[config.mk]
export PLATFORM = asap7
export DESIGN_NAME = scan_chain_ctrl_flat
export DESIGN_NICKNAME = d
export VERILOG_FILES = /design/src/rtl/scan_chain_ctrl_if.sv /design/src/rtl/scan_chain_ctrl.sv /design/src/flat_wrapper.sv
export SDC_FILE = /design/constraint.sdc
export NUM_CORES = 1
export LEC_CHECK = 0
export BUFFER_PORTS_ARGS = -buffer_cell BUFx2_ASAP7_75t_R
export CORE_MARGIN = 0.75
export CORE_UTILIZATION = 55
export CORNER = BC
export DETAILED_ROUTE_END_ITERATION = 8
export PLACE_DENSITY = 0.87
export SYNTH_ARGS = -nofsm -noshare
export SYNTH_HDL_FRONTEND = slang
export SYNTH_SLANG_ARGS = --single-unit
[constraint.sdc]
# times in ps, capacitances in fF
create_clock -name clk -period 230 [get_ports clk]
set_input_delay 23 -clock clk [delete_from_list [all_inputs] [get_ports clk]]
set_output_delay 23 -clock clk [all_outputs]
set_load 2 [all_outputs]
[src/rtl/scan_chain_ctrl_if.sv]
// Controller-side scan bus: sequencer handshake plus the se/si/so chain pins.
// Optional compare ports appear when SCAN_CMP_EN is defined.
interface scan_chain_ctrl_if #(
  parameter int CHAIN_LEN = 16
);
  logic                 start;
  logic [CHAIN_LEN-1:0] pat_in;
  logic                 busy;
  logic                 done;
  logic [CHAIN_LEN-1:0] resp_out;
  logic                 se;
  logic                 si;
  logic                 so;
`ifdef SCAN_CMP_EN
  logic [CHAIN_LEN-1:0] exp_in;
  logic [CHAIN_LEN-1:0] mask_in;
  logic                 fail;

  modport master (
    input  start, pat_in, so, exp_in, mask_in,
    output busy, done, resp_out, se, si, fail
  );
  modport slave (
    output start, pat_in, so, exp_in, mask_in,
    input  busy, done, resp_out, se, si, fail
  );
`else
  modport master (
    input  start, pat_in, so,
    output busy, done, resp_out, se, si
  );
  modport slave (
    output start, pat_in, so,
    input  busy, done, resp_out, se, si
  );
`endif
endinterface

[src/rtl/scan_chain_ctrl.sv]
// Scan chain driver: serialise pattern, pulse capture, deserialise response.
// Define SCAN_CMP_EN to add masked expected-value compare with a fail flag.
module scan_chain_ctrl #(
  parameter int CHAIN_LEN  = 16,
  parameter int CAP_CYCLES = 1
) (
  input  logic              clk,
  input  logic              clr_,
  scan_chain_ctrl_if.master bus
);

  localparam int CNT_MAX = (CHAIN_LEN > CAP_CYCLES) ? CHAIN_LEN : CAP_CYCLES;
  localparam int CNT_W   = $clog2(CNT_MAX + 1);
  localparam logic [CNT_W-1:0] LAST_BIT = CNT_W'(CHAIN_LEN - 1);
  localparam logic [CNT_W-1:0] LAST_CAP = CNT_W'(CAP_CYCLES - 1);

  typedef enum logic [2:0] {
    IDLE,
    SHIFT_IN,
    CAPTURE,
    SHIFT_OUT,
    DONE
  } state_t;

  state_t               state;
  logic [CNT_W-1:0]     cnt;
  logic [CHAIN_LEN-1:0] pat_sh;
  logic [CHAIN_LEN-2:0] rsp_sh;
  logic [CHAIN_LEN-1:0] resp_q;
  logic                 se_q;
  logic                 si_q;
  logic                 busy_q;
  logic                 done_q;
  logic [CHAIN_LEN-1:0] rsp_nxt;

  // so is taken before the chain moves, so the oldest bit ends up in the MSB
  assign rsp_nxt = {rsp_sh, bus.so};

`ifdef SCAN_CMP_EN
  logic [CHAIN_LEN-1:0] exp_q;
  logic [CHAIN_LEN-1:0] mask_q;
  logic                 fail_q;

  always_ff @(posedge clk or negedge clr_) begin
    if (!clr_) begin
      exp_q  <= '0;
      mask_q <= '0;
      fail_q <= 1'b0;
    end else begin
      if (bus.start && (state == IDLE || state == DONE)) begin
        exp_q  <= bus.exp_in;
        mask_q <= bus.mask_in;
      end
      if (state == SHIFT_OUT && cnt == LAST_BIT)
        fail_q <= |((rsp_nxt ^ exp_q) & mask_q);
    end
  end

  assign bus.fail = fail_q;
`endif

  always_ff @(posedge clk or negedge clr_) begin
    if (!clr_) begin
      state  <= IDLE;
      cnt    <= '0;
      pat_sh <= '0;
      rsp_sh <= '0;
      resp_q <= '0;
      se_q   <= 1'b0;
      si_q   <= 1'b0;
      busy_q <= 1'b0;
      done_q <= 1'b0;
    end else begin
      done_q <= 1'b0;
      case (state)
        IDLE, DONE: begin
          if (bus.start) begin
            state  <= SHIFT_IN;
            cnt    <= '0;
            si_q   <= bus.pat_in[CHAIN_LEN-1];
            pat_sh <= {bus.pat_in[CHAIN_LEN-2:0], 1'b0};
            se_q   <= 1'b1;
            busy_q <= 1'b1;
          end else begin
            state <= IDLE;
          end
        end
        SHIFT_IN: begin
          if (cnt == LAST_BIT) begin
            state <= CAPTURE;
            cnt   <= '0;
            se_q  <= 1'b0;
            si_q  <= 1'b0;
          end else begin
            cnt    <= cnt + 1'b1;
            si_q   <= pat_sh[CHAIN_LEN-1];
            pat_sh <= {pat_sh[CHAIN_LEN-2:0], 1'b0};
          end
        end
        CAPTURE: begin
          if (cnt == LAST_CAP) begin
            state <= SHIFT_OUT;
            cnt   <= '0;
            se_q  <= 1'b1;
          end else begin
            cnt <= cnt + 1'b1;
          end
        end
        SHIFT_OUT: begin
          rsp_sh <= rsp_nxt[CHAIN_LEN-2:0];
          if (cnt == LAST_BIT) begin
            state  <= DONE;
            cnt    <= '0;
            se_q   <= 1'b0;
            busy_q <= 1'b0;
            done_q <= 1'b1;
            resp_q <= rsp_nxt;
          end else begin
            cnt <= cnt + 1'b1;
          end
        end
        default: state <= IDLE;
      endcase
    end
  end

  assign bus.se       = se_q;
  assign bus.si       = si_q;
  assign bus.busy     = busy_q;
  assign bus.done     = done_q;
  assign bus.resp_out = resp_q;

endmodule

[src/flat_wrapper.sv]
// flat-port wrapper written by rule: the top's interface ports become plain ports
module scan_chain_ctrl_flat 
#(
  parameter int CHAIN_LEN  = 16,
  parameter int CAP_CYCLES = 1
)
  (clk, clr_, bus_start, bus_pat_in, bus_so, bus_busy, bus_done, bus_resp_out, bus_se, bus_si);
  scan_chain_ctrl_if #(.CHAIN_LEN(CHAIN_LEN)) bus_i ();
  input  logic clk;
  input  logic clr_;
  input wire logic [$bits(bus_i.start)-1:0] bus_start;
  input wire logic [$bits(bus_i.pat_in)-1:0] bus_pat_in;
  input wire logic [$bits(bus_i.so)-1:0] bus_so;
  output wire logic [$bits(bus_i.busy)-1:0] bus_busy;
  output wire logic [$bits(bus_i.done)-1:0] bus_done;
  output wire logic [$bits(bus_i.resp_out)-1:0] bus_resp_out;
  output wire logic [$bits(bus_i.se)-1:0] bus_se;
  output wire logic [$bits(bus_i.si)-1:0] bus_si;
  assign bus_i.start = bus_start;
  assign bus_i.pat_in = bus_pat_in;
  assign bus_i.so = bus_so;
  assign bus_busy = bus_i.busy;
  assign bus_done = bus_i.done;
  assign bus_resp_out = bus_i.resp_out;
  assign bus_se = bus_i.se;
  assign bus_si = bus_i.si;
  scan_chain_ctrl #(.CHAIN_LEN(CHAIN_LEN), .CAP_CYCLES(CAP_CYCLES)) u_core (.clk(clk), .clr_(clr_), .bus(bus_i));
endmodule
# After elaboration in Yosys (flattened, before gate mapping)
# Index checks and enable logic that the tools add are counted.
# word_totals
ff_bits	59
in_bits	20
output_inout_bits	20
elab_cells	57
# classes
n_addsub	1
n_eq_ne	11
n_mux	22
n_reduce_logical	14
# ops
cell	n
16-bit 2-to-1 mux	2
16-bit case mux with 2 select lines	1
5-bit 2-to-1 mux	3
5-bit case mux with 3 select lines	1
3-bit case mux with 4 select lines	1
3-bit 2-to-1 mux	3
3-bit AND reduction	3
1-bit 2-to-1 mux	8
2-bit by 1-bit inequality test with 1-bit output, second input constant	4
3-bit by 2-bit equality test with 1-bit output, second input constant	2
2-bit AND reduction	3
5-bit by 1-bit adder with 5-bit output, second input constant	1
5-bit by 4-bit equality test with 1-bit output, second input constant	1
5-bit logical NOT	1
2-bit inequality test, second input constant	2
1-bit case mux with 2 select lines	2
4-bit AND reduction	1
2-bit nonzero test	2
2-bit OR reduction	2
3-bit by 1-bit equality test with 1-bit output, second input constant	1
3-bit equality test, second input constant	1
3-bit logical NOT	1
1-bit case mux with 3 select lines	1
3-bit nonzero test	1

# Depth between registers and ports, before layout
# Gate-level depths: netlist of the first run.
# depth
ltp_word	4
mapped_depth	6
ltp_nobuf	4

# Worst setup path before layout of the first run
# Ideal clock, no wire load.
# synth_timing
path_kind	flip-flop to flip-flop
start	register u_core.cnt[1]
end	register u_core.resp_q[10] (netlist: u_core.bus.resp_out[10])
setup_ps	15.1
arrival_time_ps	181.6
t_required_ps	214.9
setup_slack_ps	33.3
path_stages_with_launch	7
path_buffers	2
period_less_slack_ps	196.7
path_cell_list	DFFASRHQNx1 > OR4x1 > OR5x1 > BUFx6f > BUFx12f > AND2x4 > AOI21x1
# synth_via
elab_chain_len	2
# synth_rtl
element	line	source
start: declaration	scan_chain_ctrl.sv:26	logic [CNT_W-1:0] cnt;
start signal: assignment	scan_chain_ctrl.sv:95	cnt <= cnt + 1'b1;
start signal: assignment	scan_chain_ctrl.sv:106	cnt <= cnt + 1'b1;
start signal: assignment	scan_chain_ctrl.sv:119	cnt <= cnt + 1'b1;
5-bit by 4-bit equality test with 1-bit output	scan_chain_ctrl.sv:111	if (cnt == LAST_BIT) begin
2-bit AND reduction (no source line)	n/a	
end signal: assignment	scan_chain_ctrl.sv:117	resp_q <= rsp_nxt;
end: declaration	scan_chain_ctrl.sv:29	logic [CHAIN_LEN-1:0] resp_q;
# Every way passes these cells.
# A chain may end at the register's enable or synchronous reset.

# Worst setup path in the final report of the first run
# layout_timing
start	register u_core.cnt[2]
end	register u_core.resp_q[0] (netlist: u_core.bus.resp_out[0])
# The elaborated chain is that of the path after synthesis.

==> flow_metrics.py, run 1 <==
metrics = {
    "outcome": {
        "outcome": "finished clean",
    },
    "power": {
        "vdd_drop_max_mv": 9.411,
        "clkPwrFrac_pct": 16.8,
        "switching_share_pct": 37.70,
        "p_switching_w": 0.0006288,
        "cellLeakagePower_nw": 25.49,
        "p_seq_share_pct": 39.9,
        "powerDensity_nw_per_um2": 31940,
        "p_int_w": 0.001039,
        "combPwrFrac_pct": 43.3,
    },
    "drt": {
        "wl_um": 747,
        "m4WireLength_um": 78,
        "vias": 3009,
        "viasPerCell": 6.348,
        "route.m3.wl_um": 387,
        "routedWlPerCell_um": 1.576,
        "wirelength_m2_um": 259,
        "drtIter0Drc": 111,
        "ant_nets": 0,
        "drc": 0,
        "dr.pass1.iters": 3,
        "top_layer": "M5",
    },
    "synthesis": {
        "yosysTopAreaCell": "DFFASRHQNx1",
        "synthAdderAreaFrac_pct": 0,
        "yosys_register_bits": 58,
        "synth_warnings": 1,
        "synth_area_leaders": "DFFASRHQNx1 51%, AOI21x1 8.2%, AO21x1 7.0%",
        "synth_compound_area_share_pct": 22.56,
        "yosysTopAreaCellShare_pct": 51.47,
        "netlist-cell-type-count": 28,
        "syn_avg_cell_area_um2": 0.1494,
        "ys_seq_area_share_pct": 51.47,
        "synthSimpleGateAreaFrac_pct": 17.37,
        "synth-xor-area-share_pct": 0,
        "synth_comb_area_leader": "compound AO/OA/AOI/OAI gates",
        "syn-cell-area_um2": 42.72,
        "synthCells": 286,
    },
    "clock_tree": {
        "cts_resized": 0,
        "htreeDepth": 3,
        "cts_tree": "built",
        "clk_latency_ps": 46,
        "cts.path.max_buffers": 2,
        "postCtsSetupBuffers": 0,
        "cts_root_buffer": "BUFx2",
        "clk_pin_slew_ps": 25,
        "numCtsBuffers": 9,
        "holdBufCountCts": 12,
        "clock_sink_count": 58,
    },
    "setup_path": {
        "end_kind": "register",
        "crit_fanout": 19,
        "crit_path_top_delay_cell": "DFFASRHQNx1",
        "crit_chain": "OR4x1 -> OR5x1 -> BUFx3 -> INVx4 -> OA21x2",
        "r2r_end": "u_core.bus.resp_out[0]$_DFFE_PN0P_",
        "start_kind": "register",
        "rrSetupSlack_ps": 16,
        "max_stage_delay_ps": 46,
        "reg2reg_from": "u_core.cnt[2]$_DFFE_PN0P_",
        "critPathKind": "register to register",
        "reg2reg_depth": 5,
        "crit_required_ps": 264,
        "arrival_ps": 248,
    },
    "global_routing": {
        "grt_pass1_vias": 2869,
        "grt_pass1_wl_mm": 1.240,
        "grt-ovfl-total": 0,
        "grt_max_degree": 59,
        "grt_usage_pct": 8.789,
    },
    "layout": {
        "synthToLayoutAreaGrowth_pct": 22.25,
        "finalNetCount": 425,
        "layout_common_cells": "66 x BUFx2, 58 x DFFASRHQNx1, 58 x TIEHIx1",
        "diodes": 0,
        "final_common_cell": "BUFx2",
        "fin_cells": 474,
        "final_layout_size_suffix_gt1_share_pct": 33.66,
        "nFillCells": 395,
    },
    "placement": {
        "hpwl_um": 501.8,
        "gp_congestion": 0.5263,
        "portBuffers": 39,
        "dp.cells": 440,
    },
    "timing": {
        "rsz0062_at_grt": "no",
        "min_period_ps": 214.4,
        "tightest_slew_ps": 142.5,
        "hold_ws_ps": 0.7207,
        "maxSlewViolCount": 0,
        "tns_ps": 0,
        "clock.fmax_mhz": 4664,
        "post-route-period-util_pct": 93.22,
        "setup_violations": 0,
        "hold_viol_final": 0,
        "slew_headroom_pct": 55.46,
        "fin_skew_ps": 4.203,
    },
    "floorplanning": {
        "die_w_um": 10.31,
        "die_height_um": 10.31,
        "initial_utilization_pct": 56.17,
        "ios": 40,
        "rows": 32,
        "die-area_um2": 106.4,
        "core_um2": 76.05,
    },
    "job": {
        "max-cap-violations": 0,
    },
    "hold_path": {
        "hold_path.class": "input pin to async pin",
    },
}
==> Yosys cell counts <==
library cell  instances
DFFASRHQNx1          58
INVx1                43
AO21x1               34
AOI21x1              30
AND2x2               22
AND4x1               16
OA211x2              16
BUFx2                14
AND2x4                8
OR3x1                 7
AND3x1                6
OA21x2                4
OAI21x1               4
NAND2x1               3
NOR2x1                3
OR4x1                 3
BUFx6f                2
OAI22x1               2
OR2x2                 2
AND5x1                1
AO22x1                1
BUFx12f               1
BUFx3                 1
INVx4                 1
NAND3x1               1
NOR3x1                1
OR5x1                 1
TIEHIx1               1
==> power groups by stage <==
stage / clock network (W) / logic [W] / registers, W
CTS: 0.000280 / 0.000718 / 0.000666
global route: 0.000292 / 0.000755 / 0.000674
finish: 0.000280 / 0.000722 / 0.000666
floorplan: 0 / 0.000607 / 0.000670
global placement: 0 / 0.000701 / 0.000673
detailed placement: 0 / 0.000711 / 0.000677
==> cells by family after synthesis <==
group | after synthesis
flip-flops | 58
other | 1
AO/OA/AOI/OAI | 91
buffers and inverters | 62
AND/OR/NAND/NOR | 74
==> critical path: cells and delay by family, from the launching register on <==
family | cells | cell delay (ps)
AND/OR/NAND/NOR | 2 | 72
buffers and inverters | 2 | 55
flip-flops | 1 | 46
AO/OA/AOI/OAI | 1 | 22
==> sequential cells by signal, summed over array words and instances, names as in the netlist <==
register / flops
u_core.rsp_sh: 15
u_core.pat_sh: 15
u_core.state: 3
u_core.bus.si: 1
u_core.bus.busy: 1
u_core.bus.resp_out: 16
u_core.cnt: 5
u_core.bus.done: 1
u_core.bus.se: 1
==> cell type report <==
type,instances,area (um^2),share of cell area (%)
Tie cell,58,2.537,4.858
Inverter,44,1.968,3.769
Multi-Input combinational cell,165,17.06,32.66
Tap cell,64,1.866,3.573
Sequential cell,58,21.99,42.10
Clock buffer,11,1.123,2.150
Clock inverter,5,0.4228,0.8096
Timing Repair Buffer,69,5.263,10.08
==> metrics by stage <==
stage          utilization (%)  area, um^2  setup slack [ps]  total power, W
6_report                 68.67       52.23             15.60        0.001668
5_1_grt                  68.67       52.23             11.80        0.001721
4_1_cts                  68.10       51.79             18.65        0.001665
3_5_place_dp             64.92       49.37             22.62        0.001388
3_3_place_gp             64.92       49.37             27.16        0.001374
2_1_floorplan                -       45.21             33.34        0.001277
==> worst max path at each step <==
stage / end / startpoint / slack [ps] / cells after the start
floorplan: u_core.bus.resp_out[10]$_DFFE_PN0P_ / u_core.cnt[1]$_DFFE_PN0P_ / 33 / 6
global placement: u_core.bus.resp_out[0]$_DFFE_PN0P_ / u_core.cnt[3]$_DFFE_PN0P_ / 27 / 5
detailed placement: u_core.bus.resp_out[0]$_DFFE_PN0P_ / u_core.cnt[2]$_DFFE_PN0P_ / 23 / 5
CTS: u_core.bus.resp_out[0]$_DFFE_PN0P_ / u_core.cnt[2]$_DFFE_PN0P_ / 19 / 5
global route: u_core.bus.resp_out[0]$_DFFE_PN0P_ / u_core.cnt[2]$_DFFE_PN0P_ / 12 / 5
finish: u_core.bus.resp_out[0]$_DFFE_PN0P_ / u_core.cnt[2]$_DFFE_PN0P_ / 16 / 5
==> per-layer routing <==
| metal | vias up | track usage (%) |
|---|---|---|
| M3 | 206 | 17.80 |
| M5 | 0 | 3.359 |
| M2 | 1627 | 19.33 |
| M6 | 0 | 0 |
| M4 | 29 | 2.547 |
| M7 | - | 0 |
| M1 | 1147 | - |
Note: power is estimated with default switching activity, not from simulation.
==> run 2, diff against run 1 <==
- CELL_PAD_IN_SITES_DETAIL_PLACEMENT: not set -> 1
- CELL_PAD_IN_SITES_GLOBAL_PLACEMENT: not set -> 1
- CORE_UTILIZATION: 55 -> 47
- PLACE_DENSITY: 0.87 -> 0.9
==> flow_metrics.py, run 2 (synthesis gave the netlist of run 1 again) <==
metrics = {
    "setup_path": {
        "crit_required_ps": 270,
        "end_kind": "register",
        "start_kind": "register",
        "arrival_ps": 253,
        "crit_start": "u_core.state[0]$_DFFE_PN0P_",
        "crit_fanout": 15,
        "r2r_end": "u_core.pat_sh[10]$_DFFE_PN0P_",
        "reg2reg_from": "u_core.state[0]$_DFFE_PN0P_",
        "rrSetupSlack_ps": 17,
        "reg2reg_depth": 3,
        "critPathKind": "register to register",
    },
    "clock_tree": {
        "clk_pin_slew_ps": 24,
        "clock_sink_count": 58,
        "htreeDepth": 3,
        "postCtsSetupBuffers": 0,
        "numCtsBuffers": 9,
        "clk_latency_ps": 45,
        "cts_root_buffer": "BUFx2",
        "cts.path.max_buffers": 2,
        "cts_tree": "built",
    },
    "timing": {
        "timing.final.ws_setup_ps": 17.06,
        "maxSlewViolCount": 0,
        "slew_headroom_pct": 62.42,
        "min_period_ps": 212.9,
        "setup_violations": 0,
        "clock.fmax_mhz": 4696,
        "fin_skew_ps": 4.046,
        "tns_ps": 0,
        "hold_viol_final": 0,
        "rsz0062_at_grt": "no",
        "post-route-period-util_pct": 92.58,
        "tightest_slew_ps": 120.2,
    },
    "global_routing": {
        "top_usage_layer": "M3",
        "grt_pass1_vias": 2973,
        "grt_max_degree": 36,
        "globalRoutem2Util_pct": 18.68,
        "grt_util_m3_pct": 18.84,
        "grt-ovfl-total": 0,
        "grt_usage_pct": 8.826,
        "use_m4_pct": 2.434,
        "grt_pass1_wl_mm": 1.373,
    },
    "drt": {
        "viasPerCell": 6.335,
        "ant_nets": 0,
        "wl_um": 834,
        "drc": 0,
        "drtIter0Drc": 111,
        "vias": 3041,
        "routedWlPerCell_um": 1.738,
        "dr.pass1.iters": 3,
    },
    "layout": {
        "layout_common_cells": "64 x BUFx2, 58 x DFFASRHQNx1, 58 x TIEHIx1",
        "multi_input_area_um2": 17.06,
        "final_layout_size_suffix_gt1_share_pct": 33.66,
        "synthToLayoutAreaGrowth_pct": 22.97,
        "final_common_cell": "BUFx2",
        "nFillCells": 664,
        "largest_reg_flops": 16,
        "finalNetCount": 425,
        "seq_area_um2": 21.99,
        "diodes": 0,
    },
    "floorplanning": {
        "die-area_um2": 121.7,
        "initial_utilization_pct": 47.56,
        "die_height_um": 11.03,
        "ios": 40,
        "die_w_um": 11.03,
        "rows": 35,
        "core_um2": 89.81,
    },
    "job": {
        "max-cap-violations": 0,
    },
    "power": {
        "cellLeakagePower_nw": 25.74,
        "vdd_drop_max_mv": 6.960,
        "powerDensity_nw_per_um2": 31990,
    },
    "placement": {
        "gp_congestion": 0.5215,
        "dp_slack_ps": 25.11,
        "portBuffers": 39,
        "hpwl_um": 569,
    },
    "outcome": {
        "outcome": "finished clean",
    },
    "hold_path": {
        "min_to": "u_core.pat_sh[14]$_DFFE_PN0P_",
        "hold_start": "bus_pat_in[13]",
        "min_path_cells": 3,
        "hold_path.class": "input pin to register",
    },
}
-- run 2: cell types whose count changed in the layout (fill, tap and decap cells not counted) --
| cell | delta |
|---|---|
| INVx3 | +1 |
| BUFx6f | +2 |
| BUFx2 | -2 |
| INVx4 | -1 |
-- run 2: worst max path at each step --
| stage | to | depth (start not counted) |
|---|---|---|
| global route | u_core.pat_sh[10]$_DFFE_PN0P_ | 3 |
| detailed placement | u_core.pat_sh[1]$_DFFE_PN0P_ | 3 |
| global placement | u_core.pat_sh[1]$_DFFE_PN0P_ | 3 |
| finish | u_core.pat_sh[10]$_DFFE_PN0P_ | 3 |
| floorplan | u_core.bus.resp_out[10]$_DFFE_PN0P_ | 6 |
| CTS | u_core.pat_sh[10]$_DFFE_PN0P_ | 3 |
-- run 2: layer usage --
| layer | vias to the layer above | wire [um] |
|---|---|---|
| M4 | 30 | 59 |
| M2 | 1718 | 298 |
| M1 | 1147 | - |
| M7 | - | 0 |
| M3 | 146 | 452 |
| M6 | 0 | 0 |
| M5 | 0 | 24 |
-- run 2: worst max-delay path, stage by stage, from the launching register on --
cell and delay, ps:
DFFASRHQNx1 75, NAND3x1 51, OAI21x1 48, AO21x1 28
-- run 2: per-stage QoR --
step	instances	hold WS, ps	total power (W)	util, %	cell area (um^2)
CTS	477	0.7335	0.001681	58.25	52.31
finish	480	2.506	0.001681	58.49	52.53
global placement	448	37.17	0.001385	55.49	49.83
detailed placement	448	36.97	0.001405	55.49	49.83
global route	480	0.6302	0.001739	58.49	52.53
floorplan	343	6.097	0.001277	-	45.21
-- run 2: power breakdown --
group	switching [W]	internal (W)	leakage (nW)
registers	0.000119	0.000548	6.75
logic	0.000359	0.000375	17.8
clock network	0.000156	0.000124	1.14
-- run 2: timing repair --
item                                   4_1_cts  5_1_grt
gates resized for setup                      0        0
hold buffers                                13        3
endpoints found under the hold margin       44        3
setup endpoints to repair                    0        0
-- run 2: area by class of cell --
type                            instances  area share, %
Sequential cell                        58          41.85
Multi-Input combinational cell        165          32.47
Timing Repair Buffer                   69          10.30
Tie cell                               58          4.829
Tap cell                               70          3.886
Inverter                               44          3.747
Clock buffer                           11          2.137
Clock inverter                          5         0.7771
==> run 3, diff against run 2 <==
- CORE_UTILIZATION: 47 -> 49
- CTS_BUF_LIST: not set -> BUFx8_ASAP7_75t_R
- PLACE_DENSITY: 0.9 -> 0.93
- clock period: 230 -> 205 ps (I/O delays scaled with it)
==> flow_metrics.py, run 3 (synthesis gave the netlist of run 1 again) <==
metrics = {
    "outcome": {
        "outcome": "finished clean",
    },
    "clock_tree": {
        "numCtsBuffers": 9,
        "cts_root_buffer": "BUFx8",
        "clock_sink_count": 58,
        "clk_latency_ps": 40,
        "cts.path.max_buffers": 2,
        "clk_pin_slew_ps": 11,
        "htreeDepth": 3,
        "cts_tree": "built",
    },
    "timing": {
        "maxSlewViolCount": 0,
        "clock.fmax_mhz": 5018,
        "tns_ps": 0,
        "tightest_slew_ps": 85.80,
        "hold_viol_final": 0,
        "rsz0062_at_grt": "no",
        "setup_violations": 0,
        "post-route-period-util_pct": 97.21,
        "fin_skew_ps": 2.161,
        "slew_headroom_pct": 73.19,
        "hold_ws_ps": 1.710,
        "min_period_ps": 199.3,
    },
    "setup_path": {
        "crit_buf_inv": 2,
        "crit_family": "simple AND/OR/NAND/NOR gates",
        "reg2reg_from": "u_core.cnt[2]$_DFFE_PN0P_",
        "crit_end": "u_core.bus.resp_out[0]$_DFFE_PN0P_",
        "worstSetupPathDepth": 5,
        "rrSetupSlack_ps": 6,
        "r2r_end": "u_core.bus.resp_out[0]$_DFFE_PN0P_",
        "crit_start": "u_core.cnt[2]$_DFFE_PN0P_",
        "crit_required_ps": 231,
        "critPathKind": "register to register",
        "arrival_ps": 226,
        "crit_path_top_delay_cell": "DFFASRHQNx1",
        "reg2reg_depth": 5,
        "max_stage_delay_ps": 44,
        "crit_fanout": 19,
        "end_kind": "register",
        "crit_chain": "OR4x1 -> OR5x1 -> BUFx6f -> INVx5 -> OA21x2",
        "start_kind": "register",
    },
    "power": {
        "power_w": 0.001983,
        "p_switching_w": 0.0007320,
        "p_seq_share_pct": 37.7,
        "cellLeakagePower_nw": 25.92,
        "vdd_drop_max_mv": 9.548,
        "combPwrFrac_pct": 42.1,
        "powerDensity_nw_per_um2": 37980,
        "clkPwrFrac_pct": 20.2,
        "switching_share_pct": 36.91,
        "p_int_w": 0.001251,
    },
    "layout": {
        "synthToLayoutAreaGrowth_pct": 22.22,
        "largest_reg_flops": 16,
        "layout_common_cells": "58 x DFFASRHQNx1, 58 x TIEHIx1, 43 x INVx1",
        "diodes": 0,
        "nFillCells": 642,
        "finalNetCount": 413,
        "final_core_util_pct": 61.23,
        "final_layout_size_suffix_gt1_share_pct": 31.66,
    },
    "floorplanning": {
        "die-area_um2": 117.4,
        "die_height_um": 10.84,
        "die_w_um": 10.84,
        "core_um2": 85.26,
        "initial_utilization_pct": 50.10,
        "rows": 34,
        "ios": 40,
    },
    "drt": {
        "dr.pass1.iters": 3,
        "ant_nets": 0,
        "drc": 0,
        "vias": 3048,
        "viasPerCell": 6.541,
        "drtIter0Drc": 73,
        "wl_um": 875,
        "routedWlPerCell_um": 1.878,
    },
    "global_routing": {
        "grt_pass1_wl_mm": 1.463,
        "grt_pass1_vias": 3039,
        "grt_usage_pct": 9.612,
        "grt-ovfl-total": 0,
        "grt_max_degree": 35,
    },
    "placement": {
        "portBuffers": 39,
        "hpwl_um": 590.5,
        "gp_congestion": 0.5286,
    },
    "job": {
        "max-cap-violations": 0,
    },
    "hold_path": {
        "hold_path.class": "input pin to async pin",
    },
}
==> run 3: cell count changes in the layout (fill, tap and decap cells not counted), sizes merged <==
cell	delta
BUF	-14
INV	+2
==> run 3: through the flow <==
stage	worst slack [ps]	instance area, um^2	std cells
3_3_place_gp	11.19	49.86	447
3_5_place_dp	6.779	49.86	447
6_report	5.710	52.21	466
4_1_cts	3.845	52.20	466
2_1_floorplan	8.339	45.21	343
5_1_grt	1.012	52.21	466
==> run 3: worst min-delay path by stage <==
stage	endpoint	cells past startpoint	slack [ps]	from
6_report	u_core.rsp_sh[5]$_DFFE_PN0P_	2	2	clr_
5_1_grt	u_core.rsp_sh[5]$_DFFE_PN0P_	2	2	clr_
4_1_cts	u_core.pat_sh[1]$_DFFE_PN0P_	4	3	bus_pat_in[0]
3_5_place_dp	u_core.pat_sh[1]$_DFFE_PN0P_	3	34	bus_pat_in[0]
3_3_place_gp	u_core.pat_sh[1]$_DFFE_PN0P_	3	33	bus_pat_in[0]
2_1_floorplan	u_core.bus.busy$_DFFE_PN0P_	0	4	clr_
==> run 3: what timing repair did <==
item / CTS / global route
hold buffers: 3 / 0
endpoints found under the hold margin: 26 / 0
resized for setup: 0 / 1
setup buffers: 0 / 0
endpoints found under the setup margin: 0 / 1
==> run 3: routing by layer <==
metal  GRT usage, %  vias to the layer above  wire [um]
M1                -                     1123          -
M2            19.49                     1734        298
M3            21.21                      160        488
M4            2.676                       31         60
M5            3.308                        0         28
M6                0                        0          0
M7                0                        -          0
==> run 3: worst register-to-register path, delay by kind of cell (launching register included) <==
kind,cells,stage delay (ps)
and+or+nand+nor,2,76
DFF,1,44
buffers and inverters,2,42
AOI/OAI and AO/OA,1,24
==> run 3: final cells by class <==
type	count	area, um^2	area share (%)
Clock buffer	9	1.575	3.016
Clock inverter	7	0.5395	1.033
Timing Repair Buffer	57	4.549	8.713
Inverter	44	1.983	3.798
Sequential cell	58	21.99	42.11
Multi-Input combinational cell	165	17.06	32.67
Tap cell	68	1.983	3.798
Tie cell	58	2.537	4.859
==> run 3: power by group through the flow <==
stage / combinational (W) / clock, W / sequential (W)
3_5_place_dp: 0.000826 / 0 / 0.000757
4_1_cts: 0.000834 / 0.000403 / 0.000750
6_report: 0.000834 / 0.000401 / 0.000748
5_1_grt: 0.000874 / 0.000421 / 0.000760
3_3_place_gp: 0.000809 / 0 / 0.000752
2_1_floorplan: 0.000681 / 0 / 0.000752
